## src/rtl/rv32ima_pkg.sv

```systemverilog
// rv32ima_pkg: shared core types, load/store width codes and RAM arbiter enums.
package rv32ima_pkg;
    typedef logic [31:0] word_t;
    localparam int LDST_WIDTH_W = 2;
    localparam logic [LDST_WIDTH_W-1:0] LDST_BYTE = 2'd0;
    localparam logic [LDST_WIDTH_W-1:0] LDST_HALF = 2'd1;
    localparam logic [LDST_WIDTH_W-1:0] LDST_WORD = 2'd2;
    typedef enum logic [1:0] {ARB_IDLE, ARB_ACCESS, ARB_RESP} arb_state_t;
    typedef enum logic {SRC_IF, SRC_D} arb_src_t;
endpackage

```

## src/rtl/ram_arb_pick.sv

```systemverilog
// ram_arb_pick: picks the next RAM grantee; D wins unless IF has starved MAX_STARVE times.
module ram_arb_pick
    import rv32ima_pkg::*;
#(
    parameter int MAX_STARVE = 4,
    parameter int SW         = $clog2(MAX_STARVE + 1)
) (
    input  logic          i_if_req,
    input  logic          i_d_req,
    input  logic [SW-1:0] i_starve_cnt,
    output logic          o_grant_valid,
    output arb_src_t      o_grant_src
);
    logic w_if_forced;
    assign w_if_forced   = i_if_req && (i_starve_cnt == SW'(MAX_STARVE));
    assign o_grant_valid = i_if_req || i_d_req;
    assign o_grant_src   = (i_d_req && !w_if_forced) ? SRC_D : SRC_IF;
endmodule

```

## src/rtl/cpu_ram_arbiter.sv

```systemverilog
// cpu_ram_arbiter: shares the single CPU<->RAM port between instruction fetch and data access,
// sequencing arbitrate -> access -> respond with D priority and bounded IF starvation.
module cpu_ram_arbiter
    import rv32ima_pkg::*;
#(
    parameter int RD_LAT     = 1,
    parameter int MAX_STARVE = 4
) (
    input  logic                    ram_clk,
    input  logic                    rst,
    input  logic                    if_req,
    input  word_t                   if_addr,
    output logic                    if_ready,
    output word_t                   if_rdata,
    input  logic                    d_req,
    input  logic                    d_wen,
    input  word_t                   d_addr,
    input  word_t                   d_wdata,
    input  logic [LDST_WIDTH_W-1:0] d_width,
    output logic                    d_ready,
    output word_t                   d_rdata,
    output logic [31:0]             ram_addr,
    output logic [31:0]             ram_store,
    output logic                    ram_ren,
    output logic                    ram_wen,
    output logic [LDST_WIDTH_W-1:0] ram_width,
    input  logic [31:0]             ram_load
);
    localparam int LW = $clog2(RD_LAT + 1);
    localparam int SW = $clog2(MAX_STARVE + 1);

    arb_state_t              r_state;
    arb_src_t                r_src;
    logic                    r_store;
    logic [LW-1:0]           r_lat;
    logic [SW-1:0]           r_starve;
    logic                    r_if_ready;
    logic                    r_d_ready;
    word_t                   r_if_rdata;
    word_t                   r_d_rdata;
    word_t                   r_ram_addr;
    word_t                   r_ram_store;
    logic                    r_ram_ren;
    logic                    r_ram_wen;
    logic [LDST_WIDTH_W-1:0] r_ram_width;
    logic                    w_grant_valid;
    arb_src_t                w_grant_src;

    ram_arb_pick #(.MAX_STARVE(MAX_STARVE), .SW(SW)) u_pick (
        .i_if_req      (if_req),
        .i_d_req       (d_req),
        .i_starve_cnt  (r_starve),
        .o_grant_valid (w_grant_valid),
        .o_grant_src   (w_grant_src)
    );

    always_ff @(posedge ram_clk) begin
        if (rst) begin
            r_state     <= ARB_IDLE;
            r_src       <= SRC_IF;
            r_store     <= 1'b0;
            r_lat       <= '0;
            r_starve    <= '0;
            r_if_ready  <= 1'b0;
            r_d_ready   <= 1'b0;
            r_if_rdata  <= '0;
            r_d_rdata   <= '0;
            r_ram_addr  <= '0;
            r_ram_store <= '0;
            r_ram_ren   <= 1'b0;
            r_ram_wen   <= 1'b0;
            r_ram_width <= '0;
        end else begin
            case (r_state)
                ARB_IDLE: begin
                    if (!d_req) r_starve <= '0;
                    if (w_grant_valid) begin
                        r_state <= ARB_ACCESS;
                        r_src   <= w_grant_src;
                        r_lat   <= LW'(RD_LAT - 1);
                        if (w_grant_src == SRC_D) begin
                            r_store     <= d_wen;
                            r_ram_ren   <= !d_wen;
                            r_ram_wen   <= d_wen;
                            r_ram_addr  <= d_addr;
                            r_ram_store <= d_wen ? d_wdata : '0;
                            r_ram_width <= d_width;
                            if (if_req && r_starve != SW'(MAX_STARVE)) r_starve <= r_starve + SW'(1);
                        end else begin
                            r_store     <= 1'b0;
                            r_ram_ren   <= 1'b1;
                            r_ram_wen   <= 1'b0;
                            r_ram_addr  <= if_addr;
                            r_ram_store <= '0;
                            r_ram_width <= LDST_WORD;
                            r_starve    <= '0;
                        end
                    end
                end
                ARB_ACCESS: begin
                    // stores finish after one wen cycle; reads once the latency counter drains
                    if (r_store || r_lat == '0) begin
                        r_state     <= ARB_RESP;
                        r_ram_ren   <= 1'b0;
                        r_ram_wen   <= 1'b0;
                        r_ram_addr  <= '0;
                        r_ram_store <= '0;
                        r_ram_width <= '0;
                        if (r_src == SRC_IF) begin
                            r_if_ready <= 1'b1;
                            r_if_rdata <= ram_load;
                        end else begin
                            r_d_ready <= 1'b1;
                            r_d_rdata <= r_store ? '0 : ram_load;
                        end
                    end else begin
                        r_lat <= r_lat - LW'(1);
                    end
                end
                ARB_RESP: begin
                    r_if_ready <= 1'b0;
                    r_d_ready  <= 1'b0;
                    r_state    <= ARB_IDLE;
                end
                default: r_state <= ARB_IDLE;
            endcase
        end
    end

    assign if_ready  = r_if_ready;
    assign if_rdata  = r_if_rdata;
    assign d_ready   = r_d_ready;
    assign d_rdata   = r_d_rdata;
    assign ram_addr  = r_ram_addr;
    assign ram_store = r_ram_store;
    assign ram_ren   = r_ram_ren;
    assign ram_wen   = r_ram_wen;
    assign ram_width = r_ram_width;
endmodule

```

## config.mk

```make
export PLATFORM = ihp-sg13g2
export DESIGN_NAME = cpu_ram_arbiter
export DESIGN_NICKNAME = d
export VERILOG_FILES = /design/src/rtl/rv32ima_pkg.sv /design/src/rtl/ram_arb_pick.sv /design/src/rtl/cpu_ram_arbiter.sv
export SDC_FILE = /design/constraint.sdc
export NUM_CORES = 1
export LEC_CHECK = 0
export ABC_AREA = 1
export BUFFER_PORTS_ARGS = -buffer_cell sg13g2_buf_2
export CORE_UTILIZATION = 56
export DETAILED_ROUTE_END_ITERATION = 8
export PLACE_DENSITY = 0.87
export RECOVER_POWER = 50
export SYNTH_ARGS = -nofsm -noshare
export SYNTH_HDL_FRONTEND = slang
export SYNTH_SLANG_ARGS = --single-unit
```

## constraint.sdc

```tcl
create_clock -name ram_clk -period 1.94 [get_ports ram_clk]
set_clock_uncertainty 0.1 [all_clocks]
set_input_delay 0 -clock ram_clk [delete_from_list [all_inputs] [get_ports ram_clk]]
set_output_delay 0 -clock ram_clk [all_outputs]
set_load 0.01 [all_outputs]
```

## ihp-sg13g2_excerpts/config.mk

```make
# From ihp-sg13g2/config.mk (excerpt)
# The design's config.mk overrides what is set with ?=.
export DONT_USE_CELLS += \
sg13g2_lgcp_1 \
sg13g2_sighold \
sg13g2_slgcp_1 \
sg13g2_dfrbp_2
export IO_PLACER_V ?= Metal2
export IO_PLACER_H ?= Metal3
export MIN_ROUTING_LAYER    ?= Metal2
export MAX_ROUTING_LAYER    ?= Metal5
```

## ihp-sg13g2_excerpts/tech.lef

```lef
# From ihp-sg13g2/lef/sg13g2_tech.lef (excerpt)
LAYER Metal2
  TYPE ROUTING ;
  DIRECTION VERTICAL ;
  PITCH 0.48 ;
  WIDTH 0.20 ;
END Metal2
LAYER Metal3
  TYPE ROUTING ;
  DIRECTION HORIZONTAL ;
  PITCH 0.42 ;
  WIDTH 0.20 ;
END Metal3
LAYER Metal4
  TYPE ROUTING ;
  DIRECTION VERTICAL ;
  PITCH 0.48 ;
  WIDTH 0.20 ;
END Metal4
LAYER Metal5
  TYPE ROUTING ;
  DIRECTION HORIZONTAL ;
  PITCH 0.42 ;
  WIDTH 0.20 ;
END Metal5
# From ihp-sg13g2/lef/sg13g2_stdcell.lef (excerpt)
SITE CoreSite
  CLASS CORE ;
  SIZE 0.48 BY 3.78 ;
END CoreSite
```

## ihp-sg13g2_excerpts/setRC.tcl

```tcl
# From ihp-sg13g2/setRC.tcl (excerpt)
# Resistance in kohm and capacitance in pF, per um of wire. Final timing uses extracted values instead.
set_layer_rc -layer Metal2 -resistance 2.53519E-03 -capacitance 1.69121E-04
set_layer_rc -layer Metal3 -resistance 1.54329E-03 -capacitance 1.82832E-04
set_layer_rc -layer Metal4 -resistance 6.31424E-04 -capacitance 1.66454E-04
set_layer_rc -layer Metal5 -resistance 6.84051E-04 -capacitance 8.57431E-05
set_wire_rc -signal -resistance 2.07259E-03 -capacitance 1.73072E-04
set_wire_rc -clock -resistance 2.48603E-03 -capacitance 1.44812E-04
```

## ihp-sg13g2_excerpts/cells.lib

```liberty
/* Parts of the Liberty data used for synthesis and timing (excerpt, values as in the source).
   Cells: for some kinds of gate, the type with the most total area after synthesis of run 1. It
   also covers part of the worst setup path after layout of run 1. Some of that path's arcs have
   their delay table, with only the index points near the path's slews and loads. Everything else is
   left out. */
/* ihp-sg13g2/lib/sg13g2_stdcell_typ_1p20V_25C.lib */
library (sg13g2_stdcell_typ_1p20V_25C) {
  delay_model : table_lookup;
  capacitive_load_unit (1,pf);
  leakage_power_unit : "1pW";
  time_unit : "1ns";
  voltage_unit : "1V";
  input_threshold_pct_fall : 50;
  input_threshold_pct_rise : 50;
  nom_temperature : 25;
  nom_voltage : 1.2;
  output_threshold_pct_fall : 50;
  output_threshold_pct_rise : 50;
  slew_lower_threshold_pct_fall : 20;
  slew_lower_threshold_pct_rise : 20;
  slew_upper_threshold_pct_fall : 80;
  slew_upper_threshold_pct_rise : 80;
  operating_conditions (sg13g2_stdcell_typ_1p20V_25C) {
    process : 1;
    temperature : 25;
    voltage : 1.2;
  }
  lu_table_template (TIMING_DELAY_7x7ds1) {
    variable_1 : input_net_transition;
    variable_2 : total_output_net_capacitance;
  }
  cell (sg13g2_a21oi_1) {
    area : 9.072;
    cell_leakage_power : 114.477;
    pin (Y) {
      direction : "output";
      function : "!((A1*A2)+B1)";
      max_capacitance : 0.3;
      timing () {
        related_pin : "A1";
        timing_sense : negative_unate;
        timing_type : combinational;
        cell_rise (TIMING_DELAY_7x7ds1) {
          index_1 ("0.0186, 0.0966");
          index_2 ("0.001, 0.0234");
          values ( \
            "0.0469102, 0.178703", \
            "0.0726478, 0.211162" \
          );
        }
      }
    }
    pin (A1) {
      direction : "input";
      capacitance : 0.00301392;
      rise_capacitance : 0.00298592;
      fall_capacitance : 0.00304192;
    }
    pin (A2) {
      direction : "input";
      capacitance : 0.00304949;
      rise_capacitance : 0.00309582;
      fall_capacitance : 0.00300316;
    }
    pin (B1) {
      direction : "input";
      capacitance : 0.00287829;
      rise_capacitance : 0.0029488;
      fall_capacitance : 0.00280779;
    }
  }
  cell (sg13g2_buf_1) {
    area : 7.2576;
    pin (X) {
      direction : "output";
      function : "A";
      max_capacitance : 0.3;
      timing () {
        related_pin : "A";
        timing_sense : positive_unate;
        timing_type : combinational;
        cell_fall (TIMING_DELAY_7x7ds1) {
          index_1 ("0.0186, 0.0966, 0.174");
          index_2 ("0.001, 0.0234, 0.039, 0.0648");
          values ( \
            "0.0526983, 0.107891, 0.142774, 0.200168", \
            "0.0854813, 0.142136, 0.177085, 0.234525", \
            "0.105421, 0.163464, 0.198522, 0.256115" \
          );
        }
      }
    }
    pin (A) {
      direction : "input";
      capacitance : 0.00226339;
      rise_capacitance : 0.00229273;
      fall_capacitance : 0.00223405;
    }
  }
  cell (sg13g2_dfrbpq_1) {
    area : 48.9888;
    cell_leakage_power : 510.516;
    pin (Q) {
      direction : "output";
      function : "IQ";
      max_capacitance : 0.3;
      timing () {
        related_pin : "CLK";
        timing_sense : non_unate;
        timing_type : rising_edge;
        cell_fall (TIMING_DELAY_7x7ds1) {
          index_1 ("0.0186, 0.0966, 0.174");
          index_2 ("0.001, 0.0234, 0.039");
          values ( \
            "0.154285, 0.209118, 0.243731", \
            "0.191894, 0.246853, 0.281603", \
            "0.217177, 0.272107, 0.306819" \
          );
        }
      }
    }
    pin (CLK) {
      direction : "input";
      capacitance : 0.00276968;
      rise_capacitance : 0.00296935;
      fall_capacitance : 0.00253673;
    }
    pin (D) {
      direction : "input";
      capacitance : 0.00141962;
      rise_capacitance : 0.00140953;
      fall_capacitance : 0.00142972;
    }
    pin (RESET_B) {
      direction : "input";
      capacitance : 0.00508666;
      rise_capacitance : 0.00509659;
      fall_capacitance : 0.00507838;
    }
    ff (IQ,IQN) {
      clear : "RESET_B'";
      clocked_on : "CLK";
      next_state : "D";
    }
  }
  cell (sg13g2_dlygate4sd3_1) {
    area : 16.3296;
    pin (X) {
      direction : "output";
      function : "A";
      max_capacitance : 0.3;
      timing () {
        related_pin : "A";
        timing_sense : positive_unate;
        timing_type : combinational;
        cell_fall (TIMING_DELAY_7x7ds1) {
          index_1 ("0.0186, 0.0966");
          index_2 ("0.001, 0.0234, 0.039");
          values ( \
            "0.35893, 0.437052, 0.476526", \
            "0.402075, 0.480173, 0.51913" \
          );
        }
      }
    }
    pin (A) {
      direction : "input";
      capacitance : 0.00150175;
      rise_capacitance : 0.00148316;
      fall_capacitance : 0.00152035;
    }
  }
  cell (sg13g2_inv_1) {
    area : 5.4432;
    cell_leakage_power : 63.0032;
    pin (Y) {
      direction : "output";
      function : "!(A)";
      max_capacitance : 0.3;
    }
    pin (A) {
      direction : "input";
      capacitance : 0.00286745;
      rise_capacitance : 0.0029192;
      fall_capacitance : 0.00281571;
    }
  }
  cell (sg13g2_nand3_1) {
    area : 9.072;
    cell_leakage_power : 87.1848;
    pin (Y) {
      direction : "output";
      function : "!(A*B*C)";
      max_capacitance : 0.3;
      timing () {
        related_pin : "A";
        timing_sense : negative_unate;
        timing_type : combinational;
        cell_rise (TIMING_DELAY_7x7ds1) {
          index_1 ("0.0966, 0.174");
          index_2 ("0.001, 0.0234, 0.039");
          values ( \
            "0.0492942, 0.132368, 0.176997", \
            "0.0610425, 0.166523, 0.216295" \
          );
        }
      }
    }
    pin (A) {
      direction : "input";
      capacitance : 0.00287977;
      rise_capacitance : 0.00291574;
      fall_capacitance : 0.0028438;
    }
    pin (B) {
      direction : "input";
      capacitance : 0.00300949;
      rise_capacitance : 0.00311491;
      fall_capacitance : 0.00290407;
    }
    pin (C) {
      direction : "input";
      capacitance : 0.00297917;
      rise_capacitance : 0.00310025;
      fall_capacitance : 0.00285809;
    }
  }
  cell (sg13g2_nor2_1) {
    area : 7.2576;
    pin (Y) {
      direction : "output";
      function : "!(A+B)";
      max_capacitance : 0.3;
      timing () {
        related_pin : "A";
        timing_sense : negative_unate;
        timing_type : combinational;
        cell_rise (TIMING_DELAY_7x7ds1) {
          index_1 ("0.0186, 0.0966, 0.174");
          index_2 ("0.001, 0.0234");
          values ( \
            "0.0419479, 0.172917", \
            "0.0656106, 0.20404", \
            "0.078468, 0.231196" \
          );
        }
      }
    }
    pin (A) {
      direction : "input";
      capacitance : 0.00304068;
      rise_capacitance : 0.00301218;
      fall_capacitance : 0.00306918;
    }
    pin (B) {
      direction : "input";
      capacitance : 0.00291906;
      rise_capacitance : 0.00299277;
      fall_capacitance : 0.00284534;
    }
  }
  cell (sg13g2_nor3_2) {
    area : 16.3296;
    cell_leakage_power : 185.71;
    pin (Y) {
      direction : "output";
      function : "!(A+B+C)";
      max_capacitance : 0.6;
    }
    pin (A) {
      direction : "input";
      capacitance : 0.00575969;
      rise_capacitance : 0.00569391;
      fall_capacitance : 0.00582547;
    }
    pin (B) {
      direction : "input";
      capacitance : 0.0057518;
      rise_capacitance : 0.00575015;
      fall_capacitance : 0.00575344;
    }
    pin (C) {
      direction : "input";
      capacitance : 0.00557185;
      rise_capacitance : 0.00574315;
      fall_capacitance : 0.00540054;
    }
  }
}
```

* Use of the excerpt's cells after synthesis of run 1
** Instances and area
- dfrbpq_1 :: count 142, area 6956.4 um2
- a21oi_1 :: count 87, area 789.3 um2
- inv_1 :: count 138, area 751.2 um2
- nand3_1 :: count 70, area 635.0 um2
- nor3_2 :: count 27, area 440.9 um2
- nor2_1 :: count 58, area 420.9 um2
- buf_1 :: count 23, area 166.9 um2
- types not in the excerpt (18) :: count 304, area 3512.7 um2
- total :: count 849, area 13673.3 um2

* Cell delays on the worst setup path of the routed design of run 1
Extracted parasitics: loads include the wires, and delays are computed at the effective capacitance, not at the whole load.
** Launch
- Kind :: register to register
- Launch clock arrival :: 0.3588 ns
** Arcs
- dfrbpq_1 :: pins CLK to Q, edges rise to fall, wire delay to the input 0.0000 ns, input slew 0.0247 ns, load capacitance 0.0202 pF, cell delay 0.2041 ns
- nor2_1 :: pins A to Y, edges fall to rise, wire delay to the input 0.0003 ns, input slew 0.0697 ns, load capacitance 0.0078 pF, cell delay 0.0986 ns
- nand3_1 :: pins B to Y, edges rise to fall, wire delay to the input 0.0001 ns, input slew 0.0856 ns, load capacitance 0.0154 pF, cell delay 0.1674 ns
- buf_1 :: pins A to X, edges fall to fall, wire delay to the input 0.0002 ns, input slew 0.1490 ns, load capacitance 0.0114 pF, cell delay 0.1257 ns
- buf_1 :: pins A to X, edges fall to fall, wire delay to the input 0.0002 ns, input slew 0.0470 ns, load capacitance 0.0491 pF, cell delay 0.1773 ns
- buf_1 :: pins A to X, edges fall to fall, wire delay to the input 0.0010 ns, input slew 0.1564 ns, load capacitance 0.0322 pF, cell delay 0.1782 ns
- nand3_1 :: pins A to Y, edges fall to rise, wire delay to the input 0.0004 ns, input slew 0.1064 ns, load capacitance 0.0104 pF, cell delay 0.0867 ns
- nand3_1 :: pins B to Y, edges rise to fall, wire delay to the input 0.0002 ns, input slew 0.0778 ns, load capacitance 0.0046 pF, cell delay 0.0956 ns
- dlygate4sd3_1 :: pins A to X, edges fall to fall, wire delay to the input 0.0000 ns, input slew 0.0720 ns, load capacitance 0.0100 pF, cell delay 0.4197 ns
- a21oi_1 :: pins A1 to Y, edges fall to rise, wire delay to the input 0.0002 ns, input slew 0.0572 ns, load capacitance 0.0091 pF, cell delay 0.1082 ns
** At the end point
- Arrival :: 2.0230 ns
- Data required time :: 2.0621 ns
- Path slack :: 0.0391 ns

==> results_dict.tcl, run 1 <==
set metrics [dict create \
    hp-class "primary input to flop" \
    postLayoutCellArea_sq_um 20300 \
    ir_drop_mv 6.88 \
    timing.fmax_ghz 0.526 \
    cts_max_path_buffers 3 \
    root_buffer "buf_8" \
    cts_made_buffers 49 \
    drv_fanout 1 \
    use_metal2_pct 42.1 \
    via_count 8624 \
    antenna_found_initial 0 \
    ios 269 \
    grt_pass1_vias 8485 \
    path_cells "nor2_1, nand3_1, buf_1, buf_1, buf_1, nand3_1, nand3_1, dlygate4sd3_1, a21oi_1" \
    drc 0 \
    row_count 40 \
    cts_num_sinks 142 \
    fin_crit_sh_pct 98.0 \
    clkTransAtPathRegs_ps 30 \
    fillCellCount 725 \
    busiest_layer "Metal2" \
    die_w_microns 191 \
    ant_nets 0 \
    antennaDiodeCount 0 \
    syn-cell-area_sq_um 13700 \
    htreeDepth 5 \
    layout_commonest_cell "buf_1" \
    final_cell_mix "buf_1, inv_1, buf_2, dfrbpq_1, tiehi" \
    drt_iter0_markers 753 \
    cp.arrival_ps 2020 \
    grt_use_total_pct 15.7 \
    final_hold_viol_count 0 \
    end_kind "flop" \
    slowest_stage "dlygate4sd3_1" \
    coreArea_sq_um 23600 \
    synth_area_leader_cell "dfrbpq_1" \
    crit_type "flop to flop" \
    worst_slew_pin_slew_ps 321 \
    grt_pass1_wl_microns 64900 \
    gr-usage-metal3_pct 21.1 \
    drive_gt1_share_pct 23.5 \
    final_nets 1606 \
    areaGrowthSynthToFinish_pct 48.8 \
    place_congestion 0.595 \
    leakage_nw 410 \
    routedWlPerCell_microns 29.2 \
    outcome "finished with violations" \
    critPathMaxFanout 8 \
    synth-seq-cells 142 \
    ys_seq_area_share_pct 50.9 \
    start_util_pct 58.0 \
    die_h_microns 191 \
    critPathTopFamily "buffers and inverters" \
    synth.distinct_cells 25 \
    powerDensity_nw_per_um2 437 \
    crit_required_ps 2060 \
    max_slew_margin_pct 87.2 \
    grt_max_degree 17 \
    n_tap_cell 0 \
    synthTopCellsByArea "dfrbpq_1, a21oi_1, inv_1" \
    port_buffers 268 \
    first_pass_iters 5 \
    fp.dieArea_sq_um 36600 \
    synth_top_area_share_pct 50.9 \
    wl_microns 43300 \
    maxCapViolCount 0 \
    violations "fanout limit" \
    dpl.hpwl_microns 25100 \
    slew_viol_final 0 \
    clk_latency_ps 370 \
    overflow 0 \
    metal4_usage_pct 1.92 \
    cp-start-kind "flop" \
    min_period_ps 1900 \
    syn_inst 849 \
    final_util_pct 86.3 \
    place_area_sq_um 16800 \
    yosysWarnings 1 \
    setup_viol 0 \
    syn_avg_cell_area_sq_um 16.1 \
    vias_per_cell 5.82 \
    slowest_delay_ps 420 \
    path_buf_inv 4 \
    cts_tree "done" \
]
[power breakdown]
part           switching (mW)  total, mW  internal, mW
Sequential             0.0796       4.27          4.19
Combinational           0.572       1.04         0.469
Clock                    1.11       3.57          2.46
Total                    1.76       8.88          7.13
[worst paths after layout]
path,slack (ps),startpoint,end,cells past startpoint
worst min-delay path,90,ram_load[24],if_rdata[24],4
worst min register to register,190,r_lat,r_lat,2
worst max-delay path,40,r_starve[0],ram_addr[2],9
worst max register to register,40,r_starve[0],ram_addr[2],9
[cells in the mapped netlist (all sizes together)]
| cell | number |
|---|---|
| nand3 | 70 |
| nand2 | 106 |
| nor2 | 78 |
| buf | 63 |
| nor4 | 1 |
| a21oi | 107 |
| nor3 | 68 |
| and2 | 1 |
| o21ai | 37 |
| nor2b | 32 |
| dfrbpq | 142 |
| tiehi | 1 |
| inv | 143 |
[layout make-up]
| class | instances | area (sq um) | area share (%) |
|---|---|---|---|
| sequential | 142 | 6960 | 34.2 |
| timing repair buffer | 493 | 5100 | 25.1 |
| multi-input combinational | 500 | 4870 | 23.9 |
| clock buffer | 49 | 1500 | 7.39 |
| tie | 142 | 1030 | 5.06 |
| inverter | 143 | 809 | 3.98 |
| clock inverter | 14 | 76.2 | 0.374 |
[cell families (layout without fill, tap and decap cells)]
kind of cell    Yosys count  in the layout  share of synthesized area [%]
simple gates            356            356                           25.3
other cells               1            142                         0.0531
buf+inv                 206            699                           13.4
compound gates          144            144                           10.4
flops                   142            142                           50.9
[stage by stage]
stage / setup slack (ps) / TNS (ps) / hold WS, ps / instances / power (mW)
after global placement: 453 / 0 / 71.9 / 1282 / 5.05
after CTS: 40.5 / 0 / 60.5 / 1480 / 8.80
after detailed placement: 401 / 0 / 76.5 / 1282 / 5.08
final: 39.1 / 0 / 91.6 / 1483 / 8.88
after global routing: -23.8 / -39.4 / 66.9 / 1483 / 9.11
after floorplan: 831 / 0 / -1.01 / 990 / 4.83
[worst min-delay path: cells and delay by family]
family          cells  cell delay [ps]
compound gates      1               50
buf+inv             3              470
[flip-flops by register name, summed over array words and instances (netlist names), 2 cells and up]
register,flops
d_rdata,32
if_rdata,32
r_starve,3
r_state,2
ram_addr,32
ram_store,32
ram_width,2
[metal layers]
layer   wire length [microns]  part of all wire, %  vias up
Metal5                     12                0.028        -
Metal4                   4300                  9.9        4
Metal3                  16800                   39      627
Metal2                  22200                   51     4083
Metal1                      -                    -     3910
[what timing repair did]
item                                    in CTS  in global routing
setup buffers                                0                  3
endpoints found under the setup margin       0                 27
endpoints found under the hold margin      141                  0
resized for setup                            0                  5
hold buffers                               135                  0
Note: power is estimated with default switching activity, not from simulation.
==> run 2, diff against run 1 <==
--- a/config.mk
+++ b/config.mk
@@ -8,9 +8,11 @@
 export ABC_AREA = 1
 export BUFFER_PORTS_ARGS = -buffer_cell sg13g2_buf_2
 export CORE_UTILIZATION = 56
+export CTS_CLUSTER_SIZE = 5
 export DETAILED_ROUTE_END_ITERATION = 8
 export PLACE_DENSITY = 0.87
 export RECOVER_POWER = 50
+export REMOVE_ABC_BUFFERS = 1
 export SYNTH_ARGS = -nofsm -noshare
 export SYNTH_HDL_FRONTEND = slang
 export SYNTH_SLANG_ARGS = --single-unit
==> run 2 against run 1 <==
Register-to-register slack gained 120 ps. Critical path type is now primary input to flop. Hold slack lost 11 ps. The flow still finishes with violations (fanout limit). Largest power group unchanged. Routed wire length grew 6.7%. Combinational power is essentially flat. Utilization grew 0.55 points.
==> results_dict.tcl, run 2 (same netlist as run 1, synthesis figures left out) <==
set metrics [dict create \
    outcome "finished with violations" \
    violations "fanout limit" \
    crit_required_ps 2070 \
    cp.arrival_ps 2040 \
    leakage_nw 411 \
    coreArea_sq_um 23600 \
    drv_fanout 1 \
    final_hold_viol_count 0 \
    dr_wl_metal3_microns 18300 \
    grt_pass1_wl_microns 67700 \
    n_tap_cell 0 \
    via_count 8869 \
    row_count 40 \
    place_congestion 0.618 \
    powerDensity_nw_per_um2 436 \
    timing.fmax_ghz 0.524 \
    worst_slew_pin_slew_ps 454 \
    slowest_delay_ps 420 \
    final_util_pct 86.8 \
    wl_microns 46200 \
    fin_crit_sh_pct 98.4 \
    clkTransAtPathRegs_ps 30 \
    grt_pass1_vias 8631 \
    ir_drop_mv 4.57 \
    grt_use_total_pct 16.6 \
    fp.dieArea_sq_um 36600 \
    cts_made_buffers 49 \
    port_buffers 268 \
    final_cell_mix "buf_1, inv_1, buf_2" \
    die_h_microns 191 \
    end_kind "flop" \
    cts_max_path_buffers 3 \
    grt_max_degree 17 \
    clk_latency_ps 370 \
    metal2Wirelength_microns 21800 \
    final_nets 1615 \
    critPathTopFamily "buffers and inverters" \
    crit_type "primary input to flop" \
    start_util_pct 58.0 \
    critPathMaxFanout 8 \
    maxCapViolCount 0 \
    ant_nets 0 \
    dpl.hpwl_microns 25700 \
    cp-start-kind "primary input" \
    place_area_sq_um 16800 \
    min_period_ps 1910 \
    slowest_stage "dlygate4sd3_1" \
    wl_metal4_microns 6030 \
    slew_viol_final 0 \
    first_pass_iters 5 \
    root_buffer "buf_8" \
    drc 0 \
    overflow 0 \
    postLayoutCellArea_sq_um 20500 \
    path_cells "dlygate4sd3_1, buf_2, nor2_1, dlygate4sd3_1, nor2_2, buf_2, buf_2, nand3_1, dlygate4sd3_1, a21oi_1" \
    antennaDiodeCount 0 \
    path_buf_inv 6 \
    htreeDepth 5 \
    multi_input_area_sq_um 4870 \
    drive_gt1_share_pct 23.5 \
    antenna_found_initial 0 \
    cts_num_sinks 142 \
    areaGrowthSynthToFinish_pct 49.8 \
    register_area_sq_um 6960 \
    max_slew_margin_pct 81.9 \
    vias_per_cell 5.94 \
    hp-class "primary input to flop" \
    setup_viol 0 \
    layout_commonest_cell "buf_1" \
    drt_iter0_markers 904 \
    routedWlPerCell_microns 31.0 \
    cts_tree "done" \
    die_w_microns 191 \
    ios 269 \
    fillCellCount 702 \
    finalPower_mw 8.94 \
]
==> run 2: changes by cell type in the layout (fill, tap and decap cells not counted), sizes merged <==
cell,before,now
buf,407,409
dlygate4sd3,135,142
==> run 2: path summary, 6_finish.rpt <==
check,start,end,slack (ps),depth (start not counted)
max,if_req,ram_addr[1],30,10
min reg2reg,r_lat,r_lat,190,2
max reg2reg,r_state[0],if_rdata[27],160,9
min,ram_load[15],if_rdata[15],80,4
==> run 2: where the power goes <==
| group | internal, mW | switching, mW |
|---|---|---|
| combinational | 0.460 | 0.591 |
| clock | 2.47 | 1.14 |
| sequential | 4.19 | 0.0839 |
==> run 2: final cells by class <==
type,instances,share of cell area (%)
Tie cell,142,5.03
Clock inverter,14,0.372
Clock buffer,49,7.34
Multi-Input combinational cell,500,23.8
Inverter,143,3.95
Timing Repair Buffer,502,25.6
Sequential cell,142,34.0
==> run 2: layer usage <==
metal / track usage [%] / vias up / share of wire, %
Metal1: - / 3926 / -
Metal2: 42.4 / 4140 / 47
Metal3: 23.0 / 780 / 40
Metal4: 3.65 / 23 / 13
Metal5: 0 / - / 0.31
==> run 2: worst reg2reg max path, stage by stage, from the launching register on <==
cell,delay (ps)
dfrbpq_1,220
inv_1,50
nor2_1,80
o21ai_1,120
nor2_2,220
buf_2,190
buf_1,120
o21ai_1,70
a21oi_1,100
dlygate4sd3_1,400
==> run 2: stage by stage <==
step / setup TNS, ps / instances / setup slack, ps / hold slack (ps)
6_report: 0 / 1492 / 30.3 / 80.6
5_1_grt: -3.37 / 1492 / -3.37 / 71.7
4_1_cts: 0 / 1490 / 53.6 / 56.8
3_5_place_dp: 0 / 1285 / 312 / 74.8
3_3_place_gp: 0 / 1285 / 468 / 71.8
2_1_floorplan: -16490 / 927 / -429 / -50.1
==> run 2: timing repair <==
action,4_1_cts,5_1_grt
hold endpoints to repair,142,0
setup endpoints to repair,0,13
setup buffers,0,2
hold buffers,142,0
resized for setup,0,3
